`config.mk`:
```
export PLATFORM = asap7
export DESIGN_NAME = ext_com_ack_transmitter
export DESIGN_NICKNAME = d
export VERILOG_FILES = /design/src/rtl/ext_com_ack_transmitter.sv
export SDC_FILE = /design/constraint.sdc
export NUM_CORES = 1
export LEC_CHECK = 0
export BUFFER_PORTS_ARGS = -buffer_cell BUFx2_ASAP7_75t_R
export CORE_ASPECT_RATIO = 0.9
export CORE_MARGIN = 1.5
export CORE_UTILIZATION = 55
export CORNER = BC
export DETAILED_ROUTE_END_ITERATION = 16
export PLACE_DENSITY_LB_ADDON = 0.2
export SYNTH_ARGS = -nofsm -noshare
export SYNTH_HDL_FRONTEND = slang
export SYNTH_SLANG_ARGS = --single-unit
```
`constraint.sdc`:
```
# times in ps, capacitances in fF
create_clock -name clk -period 216 [get_ports clk]
set_input_delay 0 -clock clk [delete_from_list [all_inputs] [get_ports clk]]
set_output_delay 0 -clock clk [all_outputs]
set_load 1 [all_outputs]
```
`src/rtl/ext_com_ack_transmitter.sv`:
```
// UART byte transmitter with ACK reception, timeout and bounded retransmission.
module ext_com_ack_transmitter #(
  parameter int unsigned     UART_WIDTH            = 8,
  parameter int unsigned     CLK_FREQ              = 50_000_000,
  parameter int unsigned     UART_BAUD_RATE        = 230400,
  parameter int unsigned     UART_RETRANSMIT_COUNT = 5,
  parameter logic [UART_WIDTH-1:0] UART_ACK        = 8'b11001100,
  parameter int unsigned     ACK_TIMEOUT_BITS      = 40
) (
  input  logic                  clk,
  input  logic                  rstN,
  input  logic [UART_WIDTH-1:0] din,
  input  logic                  send,
  output logic                  ready,
  output logic                  tx,
  input  logic                  rx,
  output logic                  done,
  output logic                  fail,
  output logic [2:0]            attempt
);

  localparam int unsigned CLKS_PER_BIT = CLK_FREQ / UART_BAUD_RATE;
  localparam int unsigned HALF_BIT     = CLKS_PER_BIT / 2;
  localparam int unsigned TO_LOAD      = ACK_TIMEOUT_BITS * CLKS_PER_BIT;
  localparam int unsigned BAUD_W       = $clog2(CLKS_PER_BIT);
  localparam int unsigned BIT_W        = $clog2(UART_WIDTH + 1);
  localparam int unsigned TO_W         = $clog2(TO_LOAD + 1);
  localparam int unsigned ATT_W        = 3;

  typedef enum logic [3:0] {
    S_IDLE, S_TX_START, S_TX_DATA, S_TX_STOP, S_WAIT_ACK,
    S_RX_START, S_RX_DATA, S_RX_STOP, S_RETRY, S_DONE, S_FAIL
  } state_t;

  state_t                state, next_state;
  logic [BAUD_W-1:0]     baud_cnt;
  logic [BIT_W-1:0]      bit_cnt;
  logic [TO_W-1:0]       to_cnt;
  logic [UART_WIDTH-1:0] data_q, tx_sr, rx_sr;
  logic                  rx_meta, rx_s, rx_s_q;
  logic                  tx_d, ready_d, done_d, fail_d;
  logic [ATT_W-1:0]      attempt_d;

  logic baud_end, half_end, last_bit, to_zero, rx_fall, can_retry, in_listen;
  assign baud_end  = (baud_cnt == BAUD_W'(CLKS_PER_BIT - 1));
  assign half_end  = (baud_cnt == BAUD_W'(HALF_BIT - 1));
  assign last_bit  = (bit_cnt == BIT_W'(UART_WIDTH - 1));
  assign to_zero   = (to_cnt == '0);
  assign rx_fall   = rx_s_q & ~rx_s;
  assign can_retry = (attempt < ATT_W'(UART_RETRANSMIT_COUNT));
  assign in_listen = (state == S_WAIT_ACK) || (state == S_RX_START) ||
                     (state == S_RX_DATA)  || (state == S_RX_STOP);

  // State register
  always_ff @(posedge clk) begin
    if (!rstN) state <= S_IDLE;
    else       state <= next_state;
  end

  // Next-state decode
  always_comb begin
    next_state = state;
    case (state)
      S_IDLE:     if (send) next_state = S_TX_START;
      S_TX_START: if (baud_end) next_state = S_TX_DATA;
      S_TX_DATA:  if (baud_end && last_bit) next_state = S_TX_STOP;
      S_TX_STOP:  if (baud_end) next_state = S_WAIT_ACK;
      S_WAIT_ACK: begin
        if (rx_fall)      next_state = S_RX_START;
        else if (to_zero) next_state = S_RETRY;
      end
      // Glitch rejection: a start bit must still be low at mid-bit
      S_RX_START: if (half_end) next_state = rx_s ? S_WAIT_ACK : S_RX_DATA;
      S_RX_DATA:  if (baud_end && last_bit) next_state = S_RX_STOP;
      S_RX_STOP: begin
        if (baud_end) begin
          if (rx_s && (rx_sr == UART_ACK)) next_state = S_DONE;
          else if (to_zero)                next_state = S_RETRY;
          else                             next_state = S_WAIT_ACK;
        end
      end
      S_RETRY:    next_state = can_retry ? S_TX_START : S_FAIL;
      S_DONE:     next_state = S_IDLE;
      S_FAIL:     next_state = S_IDLE;
      default:    next_state = S_IDLE;
    endcase
  end

  // Output decode from the upcoming state, registered below
  always_comb begin
    tx_d      = 1'b1;
    ready_d   = 1'b0;
    done_d    = 1'b0;
    fail_d    = 1'b0;
    attempt_d = attempt;
    case (next_state)
      S_IDLE:     ready_d = 1'b1;
      S_TX_START: tx_d = 1'b0;
      S_TX_DATA:  tx_d = (state == S_TX_DATA && baud_end) ? tx_sr[1] : tx_sr[0];
      S_DONE:     done_d = 1'b1;
      S_FAIL:     fail_d = 1'b1;
      default:    ;
    endcase
    if (next_state == S_IDLE)
      attempt_d = '0;
    else if (next_state == S_TX_START && state != S_TX_START)
      attempt_d = attempt + ATT_W'(1);
  end

  // Datapath: synchroniser, counters, shift registers and output registers
  always_ff @(posedge clk) begin
    if (!rstN) begin
      rx_meta  <= 1'b1;
      rx_s     <= 1'b1;
      rx_s_q   <= 1'b1;
      tx       <= 1'b1;
      ready    <= 1'b1;
      done     <= 1'b0;
      fail     <= 1'b0;
      attempt  <= '0;
      baud_cnt <= '0;
      bit_cnt  <= '0;
      to_cnt   <= '0;
      data_q   <= '0;
      tx_sr    <= '0;
      rx_sr    <= '0;
    end else begin
      rx_meta <= rx;
      rx_s    <= rx_meta;
      rx_s_q  <= rx_s;
      tx      <= tx_d;
      ready   <= ready_d;
      done    <= done_d;
      fail    <= fail_d;
      attempt <= attempt_d;

      if (state == S_IDLE && send) begin
        data_q <= din;
        tx_sr  <= din;
      end else if (state == S_RETRY && next_state == S_TX_START) begin
        tx_sr <= data_q;
      end else if (state == S_TX_DATA && baud_end) begin
        tx_sr <= tx_sr >> 1;
      end

      if (next_state != state || baud_end) baud_cnt <= '0;
      else                                 baud_cnt <= baud_cnt + BAUD_W'(1);

      if (next_state != state)
        bit_cnt <= '0;
      else if ((state == S_TX_DATA || state == S_RX_DATA) && baud_end)
        bit_cnt <= bit_cnt + BIT_W'(1);

      if (state == S_RX_DATA && baud_end)
        rx_sr <= {rx_s, rx_sr[UART_WIDTH-1:1]};

      // Timeout keeps running through ACK reception; it saturates at zero
      if (state == S_TX_STOP && next_state == S_WAIT_ACK)
        to_cnt <= TO_W'(TO_LOAD);
      else if (in_listen && !to_zero)
        to_cnt <= to_cnt - TO_W'(1);
    end
  end

endmodule

```
==> summary.md, run 1 <==
| Metric | Value |
|---|---|
| Biggest cell delay along the critical path | `43 ps` |
| Vias in the first global route | `3601` |
| RePlAce Congestion | `0.585` |
| Fill cells | `415` |
| M3 WL post-DR | `479 microns` |
| Distinct cells, synth | `39` |
| Worst endpoint required time | `251 ps` |
| HP Start | `rstN` |
| Routed length on M4 | `99 microns` |
| Min-Delay Path Depth | `3` |
| VDD IR max | `10.5 mV` |
| Worst skew pair latency | `46 ps` |
| Cell Area, Synth | `49.8 sq um` |
| Non-Filler Instances | `562` |
| Setup WS pre-CTS | `-7.32 ps` |
| Worst hold endpoint | `to_cnt[2]` |
| Sequential-to-total area share from yosys stat | `0.375` |
| Buf+Inv Stages, Crit Path | `0` |
| # setup viols final | `2` |
| Count of final hold-check violations | `0` |
| Synth cell count leaders | `DFFHQNx1, INVx1, OA211x2` |
| Critical path origin | `to_cnt[6]` |
| Vert. Die Dim | `12.0 microns` |
| Clock Root Buffer | `BUFx2` |
| Placed cell area | `57.5 sq um` |
| Area share of the largest cell type after synthesis | `0.375` |
| Worst R2R Setup Slack | `-2 ps` |
| TritonCTS clock tree | `done` |
| Global-route wire length before repair | `1600 microns` |
| Largest net degree at the start of global routing | `32` |
| Core area | `86.3 sq um` |
| Rel. slew slack | `0.729` |
| HP Class | `input port to flop` |
| Fmax | `4580 MHz` |
| DR vias/cell | `6.95` |
| Final antenna-violating net count | `0` |
| I/O pin total | `19` |
| Worst Path Max Fanout | `5` |
| Clk slew on worst S/H paths | `24 ps` |
| Row count | `32` |
| CTS max path bufs | `2` |
| Crit Path Category | `flop to flop` |
| CP endpoint kind | `flop` |
| Compound-Gate Fraction of Synth Area | `0.195` |
| Min Tclk post-route | `218 ps` |
| Delay-heaviest family, CP | `simple AND/OR/NAND/NOR gates` |
| CTS buffer count | `9` |
| M3 Use GR | `0.152` |
| Die area | `157 sq um` |
| Cell Chain, Critical Path | `AND4x2, AND4x2, AOI211x1, OR5x1, OR4x2, NAND2x1` |
| Crit path DAT | `254 ps` |
| Final global-route overflow total | `0` |
| HPWL after detailed placement | `705 microns` |
| Mapped Cells | `369` |
| Largest family of logic cells by synthesized area | `simple AND/OR/NAND/NOR gates` |
| Die W | `13.0 microns` |
| Yosys top cell by area | `DFFHQNx1` |
| Area grow syn2layout | `27.9%` |
| Lkg Pwr | `48.0 nW` |
| Nets@finish | `505` |
| Cell mode on critical path | `AND4x2` |
| Synthesis Warnings | `1` |
| Layout cell share with drive strength beyond 1 | `0.560` |
| Worst-margin pin slew | `86.8 ps` |
| Largest cells by area after synthesis | `DFFHQNx1, OA211x2, XNOR2x2, NAND2x1, AND3x1` |
| Total wire length | `1010 microns` |
| Worst setup SP type | `flop` |
| Number of synthesized register bits | `64` |
| RR Startpoint | `to_cnt[6]` |
| Most crowded layer after global routing | `M2` |
| DR DRC count | `0` |
| Post-synth top flop | `DFFHQNx1` |
| Grt M2 use | `0.178` |
| Crit-path slowest cell | `DFFHQNx1` |
| XOR/XNOR share of the synthesized area | `0.0644` |
| Fin crit share | `1.01` |
| Setup Skew | `3.32 ps` |
| RSZ-0062 raised after global routing | `yes` |
| DRT iter0 DRCs | `53` |
| H-tree depth | `3` |
| Final instance area | `63.7 sq um` |
| Avg Inst Size Synth | `0.135 sq um` |
| Initial core utilization | `0.577` |
| Register-to-Register Path Depth | `6` |
| Failing checks | `setup timing` |
| Post-synth ARST share | `0` |
| Cell area power density | `15700 nW/um^2` |
| Routed WL per cell | `1.79 microns` |
| Wl on M2 | `411 microns` |
| Outcome | `finished with violations` |
| Placed cells | `501` |
| Gr usage total | `0.0772` |
| Adder-Cell Fraction of Synth Area | `0` |
| Most frequent cell after synthesis | `DFFHQNx1` |
| PnR worst setup slack | `-2.29 ps` |
| Simple-gate share of the synthesized area | `0.297` |
| Mapped Nets | `381` |
| Worst reg2reg path endpoint | `ready` |
| GR Layer Usage M4 | `0.0283` |
| Drt first pass iters | `4` |
| # port buffers | `18` |
| Via count | `3907` |
| Max_cap viols | `0` |
| Max-slew violations | `0` |
| WHS | `4.50 ps` |
| Antenna Cells | `0` |
| Clock sink total | `64` |
## logic make-up after synthesis
group	after synthesis
AOI/OAI and AO/OA	83
xor gates and xnor gates	20
buffers and inverters	56
DFF	64
and+or+nand+nor	146
## registers in the layout, indices dropped and copies added (netlist names), 3 cells and up
register	cells
tx_sr	8
attempt	3
data_q	8
baud_cnt	8
bit_cnt	4
rx_sr	8
to_cnt	14
state	4
## worst max-delay path by stage
stage / end / slack, ps / cells after the start
floorplan: baud_cnt[3] / -11 / 7
finish: ready / -2 / 6
detailed placement: bit_cnt[1] / -7 / 6
global route: ready / -8 / 7
CTS: ready / -4 / 6
global placement: baud_cnt[2] / -5 / 7
## through the flow
step | util | TNS [ps] | total power, mW
5_1_grt | 0.739 | -68.0 | 1.02
3_5_place_dp | 0.666 | -88.5 | 0.601
2_1_floorplan | - | -69.3 | 0.577
3_3_place_gp | 0.666 | -42.3 | 0.600
4_1_cts | 0.722 | -4.08 | 1.00
6_report | 0.739 | -4.40 | 1.00
## what timing repair did
item	in CTS	in global routing
endpoints found under the setup margin	23	26
pin swaps	5	15
endpoints found under the hold margin	32	1
gates resized for setup	6	9
setup buffers	4	10
cloned	0	1
hold buffers	29	1
## power breakdown
part           total [mW]  internal, mW  switching (mW)
logic               0.128        0.0717          0.0564
registers           0.473         0.462          0.0115
clock network       0.398         0.231           0.168
## layout by cell type, fill, tap and decap left out, drive strengths merged
cell | netlist | layout
OA211 | 33 | 33
OA221 | 1 | 2
INV | 38 | 40
AND4 | 24 | 24
OR2 | 8 | 8
AO211 | 1 | 1
AOI22 | 1 | 1
AO222 | 1 | 1
OR3 | 15 | 15
AND5 | 7 | 7
AND2 | 13 | 13
XOR2 | 2 | 2
OAI21 | 3 | 3
NOR3 | 3 | 3
AOI211 | 5 | 5
OA21 | 10 | 10
BUF | 18 | 144
AO31 | 1 | 1
NOR2 | 8 | 8
NAND2 | 25 | 25
AO21 | 22 | 22
AOI21 | 4 | 4
NAND3 | 2 | 2
OR4 | 9 | 9
OA31 | 1 | 1
DFFHQN | 64 | 64
OR5 | 3 | 3
XNOR2 | 18 | 18
AND3 | 29 | 29
## cell type report
cell class,count,area [sq um],area share
Clock buffer,14,1.95,0.0306
Clock inverter,2,0.146,0.00229
Inverter,38,1.78,0.0279
Multi-Input combinational cell,250,28.3,0.444
Sequential cell,64,18.8,0.294
Tap cell,64,1.87,0.0293
Timing Repair Buffer,130,10.9,0.172
## metal layers
layer	vias to the layer above	part of all wire
M7	-	0
M6	0	0
M5	0	0.015
M4	17	0.098
M3	212	0.48
M2	2097	0.41
M1	1581	-
## worst register-to-register path, stage delays in order (launching register included)
cell	delay, ps
DFFHQNx1	43
AND4x2	33
AND4x2	33
AOI211x1	18
OR5x1	36
OR4x2	35
NAND2x1	10
Power figures use the tool's default switching activity.
==> inputs of run 2 (changes only) <==
Settings changed: PLACE_DENSITY from default to 0.78, PLACE_DENSITY_LB_ADDON 0.2 to default.
==> summary.md, run 2 (synthesized netlist as in run 1, its figures left out) <==
| Metric | Value |
|---|---|
| Worst endpoint required time | `255 ps (+4 ps)` |
| Row count | `32 (unchanged)` |
| Global-route wire length before repair | `1720 microns (+7.2%)` |
| Die area | `157 sq um (unchanged)` |
| DRT iter0 DRCs | `97 (+83%)` |
| Count of final hold-check violations | `0 (unchanged)` |
| HPWL after detailed placement | `712 microns (+1.1%)` |
| Max-slew violations | `0 (unchanged)` |
| Crit path DAT | `260 ps (+7 ps)` |
| Via count | `3999 (+2.4%)` |
| CP endpoint kind | `flop` |
| Fill cells | `365 (-12%)` |
| RR Startpoint | `baud_cnt[4]` |
| Fin crit share | `1.02 (+0.0136)` |
| Antenna Cells | `0 (unchanged)` |
| Initial core utilization | `0.577 (unchanged)` |
| Gr usage total | `0.0831 (+0.00596)` |
| Crit Path Category | `flop to flop` |
| HP Start | `rstN` |
| Int Pwr | `0.766 mW (+0.28%)` |
| DR vias/cell | `7.13 (+2.5%)` |
| Worst setup SP type | `flop` |
| Worst skew pair latency | `48 ps (+2 ps)` |
| Worst R2R Setup Slack | `-5 ps (-3 ps)` |
| Largest register FFs | `14 (unchanged)` |
| Rel. slew slack | `0.756 (+0.0272)` |
| RePlAce Congestion | `0.607 (+3.8%)` |
| Clk slew on worst S/H paths | `27 ps (+3 ps)` |
| Largest net degree at the start of global routing | `29 (-9.4%)` |
| Nets@finish | `504 (-0.20%)` |
| Outcome | `finished with violations` |
| Fmax | `4520 MHz (-1.3%)` |
| H-tree depth | `3 (unchanged)` |
| Comb pwr share | `0.128 (about the same)` |
| Clock Root Buffer | `BUFx2` |
| Delay-heaviest family, CP | `simple AND/OR/NAND/NOR gates` |
| Clock sink total | `64 (unchanged)` |
| Post-Route Setup TNS | `-35.4 ps (-31.0 ps)` |
| Clock power frac | `0.407 (+0.009)` |
| Top routing layer in use | `M5` |
| Wl on M2 | `389 microns (-5.4%)` |
| HP Class | `input port to flop` |
| Worst-margin pin slew | `78.1 ps (-8.70 ps)` |
| Routed WL per cell | `1.86 microns (+4.1%)` |
| PnR worst setup slack | `-5.22 ps (-2.93 ps)` |
| Cell Chain, Critical Path | `BUFx3, INVx2, BUFx3, AND4x2, AND3x1, OR4x2, AOI22x1, BUFx6f, AND4x2` |
| Placed cells | `506 (+1.0%)` |
| M3 WL post-DR | `522 microns (+9.0%)` |
| CTS buffer count | `9 (unchanged)` |
| Worst Path Max Fanout | `12 (+7)` |
| Max_cap viols | `0 (unchanged)` |
| Final antenna-violating net count | `0 (unchanged)` |
| # port buffers | `18 (unchanged)` |
| Vias in the first global route | `3754 (+4.2%)` |
| WHS | `1.98 ps (-2.52 ps)` |
| Failing checks | `setup timing` |
| VDD IR max | `6.62 mV (-37%)` |
| Cell area power density | `16000 nW/um^2 (+1.8%)` |
| Lkg Pwr | `48.4 nW (+0.83%)` |
| Critical path origin | `baud_cnt[4]` |
| Min Tclk post-route | `221 ps (+2.93 ps)` |
| Layout cell share with drive strength beyond 1 | `0.559 (-0.000885)` |
| # setup viols final | `9 (+7)` |
| Total wire length | `1050 microns (+3.9%)` |
| Commonest non-fill, non-tap cell in the layout | `BUFx3` |
| Largest reg by FF count | `to_cnt` |
| Core area | `86.3 sq um (unchanged)` |
| Area grow syn2layout | `28.0% (about the same)` |
| Routed length on M4 | `108 microns (+9.1%)` |
| Biggest cell delay along the critical path | `45 ps (about the same)` |
| Power Total | `1.02 mW (+1.9%)` |
| Die W | `13.0 microns (unchanged)` |
| I/O pin total | `19 (unchanged)` |
| TritonCTS clock tree | `done` |
| Crit-path slowest cell | `DFFHQNx1` |
| DR DRC count | `0 (unchanged)` |
| Commonest non-fill, non-tap cells in the layout | `BUFx3, DFFHQNx1, BUFx2, OA211x2, INVx1` |
| Non-Filler Instances | `561 (-0.18%)` |
| Flop pwr share | `0.465 (-0.008)` |
| RSZ-0062 raised after global routing | `yes` |
| Switching power | `0.252 mW (+7.1%)` |
| CTS max path bufs | `2 (unchanged)` |
| Drt first pass iters | `4 (unchanged)` |
| Final global-route overflow total | `0 (unchanged)` |
| Setup Skew | `3.98 ps (+0.655 ps)` |
| Vert. Die Dim | `12.0 microns (unchanged)` |
| Sw Share | `0.248 (+0.0121)` |
| Buf+Inv Stages, Crit Path | `4 (+4)` |
run 2: power groups by stage:
stage | Clock (mW) | Combinational, mW | Sequential [mW]
after floorplan | 0 | 0.0891 | 0.488
after global placement | 0 | 0.113 | 0.490
after detailed placement | 0 | 0.114 | 0.490
after CTS | 0.418 | 0.128 | 0.473
after global routing | 0.432 | 0.135 | 0.474
final | 0.415 | 0.130 | 0.473
run 2: worst paths after layout:
path | to | depth (start not counted)
max reg2reg | baud_cnt[6] | 9
min reg2reg | rx_s | 1
max | baud_cnt[6] | 9
min | to_cnt[2] | 3
run 2: through the flow:
step | instance area, sq um | setup slack [ps] | util
final | 63.8 | -5.22 | 0.739
after global routing | 63.8 | -8.79 | 0.739
after CTS | 63.4 | -0.905 | 0.734
after detailed placement | 58.1 | -8.78 | 0.673
after global placement | 58.1 | -3.60 | 0.673
after floorplan | 49.9 | -10.6 | -
run 2: per-layer routing:
layer	GRT usage	vias to the layer above
M7	0	-
M6	0	0
M5	0.0235	0
M4	0.0252	31
M3	0.167	258
M2	0.188	2131
M1	-	1579
run 2: repair_timing:
| action | 4_1_cts | 5_1_grt |
|---|---|---|
| resized for setup | 6 | 7 |
| setup endpoints to repair | 23 | 31 |
| hold buffers | 29 | 0 |
| setup buffers | 7 | 2 |
| hold endpoints to repair | 32 | 0 |
| pin swaps | 6 | 8 |
| cloned | 1 | 0 |
run 2: final cells by class:
type | count | area [sq um] | area share
multi-input combinational | 250 | 28.2 | 0.442
sequential | 64 | 18.8 | 0.294
timing repair buffer | 129 | 11.0 | 0.172
clock buffer | 13 | 1.88 | 0.0295
tap | 64 | 1.87 | 0.0293
inverter | 38 | 1.78 | 0.0279
clock inverter | 3 | 0.292 | 0.00457
run 2: worst reg2reg max path, delay by kind of cell, from the launching register on:
| family | cells | stage delay, ps |
|---|---|---|
| buffers and inverters | 4 | 54 |
| AND/OR/NAND/NOR | 4 | 99 |
| flip-flops | 1 | 45 |
| AO/OA/AOI/OAI | 1 | 15 |
==> inputs of run 3 (changes only) <==
Settings changed: CELL_PAD_IN_SITES_DETAIL_PLACEMENT from default to 1, CELL_PAD_IN_SITES_GLOBAL_PLACEMENT from default to 1, CORE_UTILIZATION 55 to 45, PLACE_DENSITY 0.78 to default, PLACE_DENSITY_LB_ADDON from default to 0.1.
==> summary.md, run 3 (synthesized netlist as in run 1, its figures left out) <==
| Metric | Value |
|---|---|
| Worst R2R Setup Slack | `-4 ps (about the same)` |
| Global-route wire length before repair | `1870 microns (+8.7%)` |
| Non-Filler Instances | `568 (+1.2%)` |
| Routed WL per cell | `2.01 microns (+8.1%)` |
| Count of final hold-check violations | `0 (unchanged)` |
| CTS max path bufs | `2 (unchanged)` |
| DR vias/cell | `6.87 (-3.6%)` |
| Largest register FFs | `14 (unchanged)` |
| Setup Skew | `2.60 ps (-1.38 ps)` |
| Gr usage total | `0.0793 (-0.00386)` |
| HP Start | `din[7]` |
| Initial core utilization | `0.463 (-0.114)` |
| H-tree depth | `3 (unchanged)` |
| Crit-path slowest cell | `DFFHQNx2` |
| TritonCTS clock tree | `done` |
| Commonest non-fill, non-tap cells in the layout | `BUFx3, DFFHQNx1, BUFx2, INVx1, OA211x2` |
| DRT iter0 DRCs | `67 (-31%)` |
| # port buffers | `18 (unchanged)` |
| Clock Root Buffer | `BUFx4` |
| Post-Route Setup TNS | `-25.3 ps (+10.1 ps)` |
| Worst endpoint required time | `254 ps (-2 ps)` |
| Worst skew pair latency | `47 ps (about the same)` |
| I/O pin total | `19 (unchanged)` |
| Largest net degree at the start of global routing | `31 (+6.9%)` |
| Min-Delay Path Depth | `4 (+1)` |
| Drt first pass iters | `3 (-1)` |
| Nets@finish | `503 (-0.20%)` |
| Biggest cell delay along the critical path | `51 ps (+7 ps)` |
| Failing checks | `setup timing` |
| Die W | `14.1 microns (+8.1%)` |
| Core area | `108 sq um (+25%)` |
| Int Pwr | `0.728 mW (-5.0%)` |
| Flop pwr share | `0.481 (+0.016)` |
| Cell area power density | `15500 nW/um^2 (-3.2%)` |
| Clock power frac | `0.380 (-0.027)` |
| Crit path DAT | `258 ps (-3 ps)` |
| Min Tclk post-route | `220 ps (-1.31 ps)` |
| DR DRC count | `0 (unchanged)` |
| Worst-margin pin slew | `81.1 ps (+3.02 ps)` |
| Critical path origin | `baud_cnt[6]` |
| Comb pwr share | `0.140 (+0.012)` |
| PnR worst setup slack | `-3.92 ps (+1.31 ps)` |
| Final global-route overflow total | `0 (unchanged)` |
| Layout cell share with drive strength beyond 1 | `0.542 (-0.0170)` |
| Switching power | `0.258 mW (+2.2%)` |
| Die area | `183 sq um (+17%)` |
| Rel. slew slack | `0.747 (-0.00944)` |
| RePlAce Congestion | `0.592 (-2.6%)` |
| VDD IR max | `9.47 mV (+43%)` |
| Cell Chain, Critical Path | `NOR2x1, AND5x2, AOI211x1, OR4x2, BUFx6f, OR4x2, NAND2x1` |
| Final antenna-violating net count | `0 (unchanged)` |
| Worst reg2reg path endpoint | `ready` |
| Sw Share | `0.262 (+0.0139)` |
| Worst setup SP type | `flop` |
| Area grow syn2layout | `28.0% (unchanged)` |
| Largest reg by FF count | `to_cnt` |
| Total wire length | `1140 microns (+9.5%)` |
| Register-to-Register Path Depth | `7 (-2)` |
| Commonest non-fill, non-tap cell in the layout | `BUFx3` |
| Clock sink total | `64 (unchanged)` |
| Vert. Die Dim | `13.0 microns (+7.9%)` |
| Clk slew on worst S/H paths | `18 ps (-9 ps)` |
| Outcome | `finished with violations` |
| Fmax | `4550 MHz (+0.59%)` |
| Cell mode on critical path | `OR4x2` |
| Crit Path Category | `flop to flop` |
| Worst Path Max Fanout | `5 (-7)` |
| Max_cap viols | `0 (unchanged)` |
| Placed cells | `509 (+0.59%)` |
| Worst hold endpoint | `data_q[7]` |
| Row count | `36 (+13%)` |
| CP endpoint kind | `flop` |
| Lkg Pwr | `48.4 nW (-0.14%)` |
| Via count | `3902 (-2.4%)` |
| HP Class | `input port to flop` |
| Max-slew violations | `0 (unchanged)` |
| Fin crit share | `1.02 (-0.00606)` |
| HPWL after detailed placement | `820 microns (+15%)` |
| Setup WS pre-CTS | `-11.1 ps (-2.35 ps)` |
| RR Startpoint | `baud_cnt[6]` |
| Antenna Cells | `0 (unchanged)` |
| WHS | `2.08 ps (+0.0968 ps)` |
| Vias in the first global route | `3892 (+3.7%)` |
| # setup viols final | `11 (+2)` |
| CTS buffer count | `9 (unchanged)` |
| RSZ-0062 raised after global routing | `yes` |
## run 3: stage by stage
stage	util	area, sq um	power, mW
after floorplan	-	49.9	0.577
final	0.593	63.8	0.986
after CTS	0.591	63.6	0.989
after detailed placement	0.541	58.2	0.608
after global routing	0.593	63.8	1.01
after global placement	0.541	58.2	0.606
## run 3: repair_timing
item                       CTS  global route
hold buffers                28             0
pin swaps                   12             3
setup endpoints to repair   16            16
resized for setup            7             2
hold endpoints to repair    31             0
setup buffers               12             2
cloned                       1             0
## run 3: routing by layer
metal	routed length [microns]	share of wire	vias up	track usage
M3	576	0.50	142	0.168
M4	74	0.065	25	0.0206
M1	-	-	1577	-
M7	0	0	-	0
M6	0	0	0	0
M5	22	0.019	0	0.0196
M2	471	0.41	2158	0.175
## run 3: final cells by class
class,instances,area [sq um]
Sequential cell,64,18.7
Tap cell,72,2.10
Timing Repair Buffer,128,11.2
Fill cell,785,43.8
Multi-Input combinational cell,250,28.0
Clock buffer,11,1.47
Clock inverter,5,0.437
Inverter,38,1.81
## run 3: worst max-delay path by stage
stage                  end  depth (start not counted)
2_1_floorplan  baud_cnt[3]                          7
3_3_place_gp         ready                          7
3_5_place_dp         ready                          7
4_1_cts        baud_cnt[2]                          7
5_1_grt              ready                          7
6_report             ready                          7
## run 3: critical path, delay by kind of cell (launching register included)
family / cells / cell delay (ps)
buffers and inverters: 1 / 16
flip-flops: 1 / 51
AO/OA/AOI/OAI: 1 / 18
AND/OR/NAND/NOR: 5 / 123
## run 3: power groups by stage
stage,sequential [mW],clock [mW],combinational [mW]
final,0.474,0.374,0.138
after global routing,0.474,0.392,0.143
after CTS,0.474,0.379,0.137
after detailed placement,0.491,0,0.117
after global placement,0.490,0,0.116
after floorplan,0.488,0,0.0891
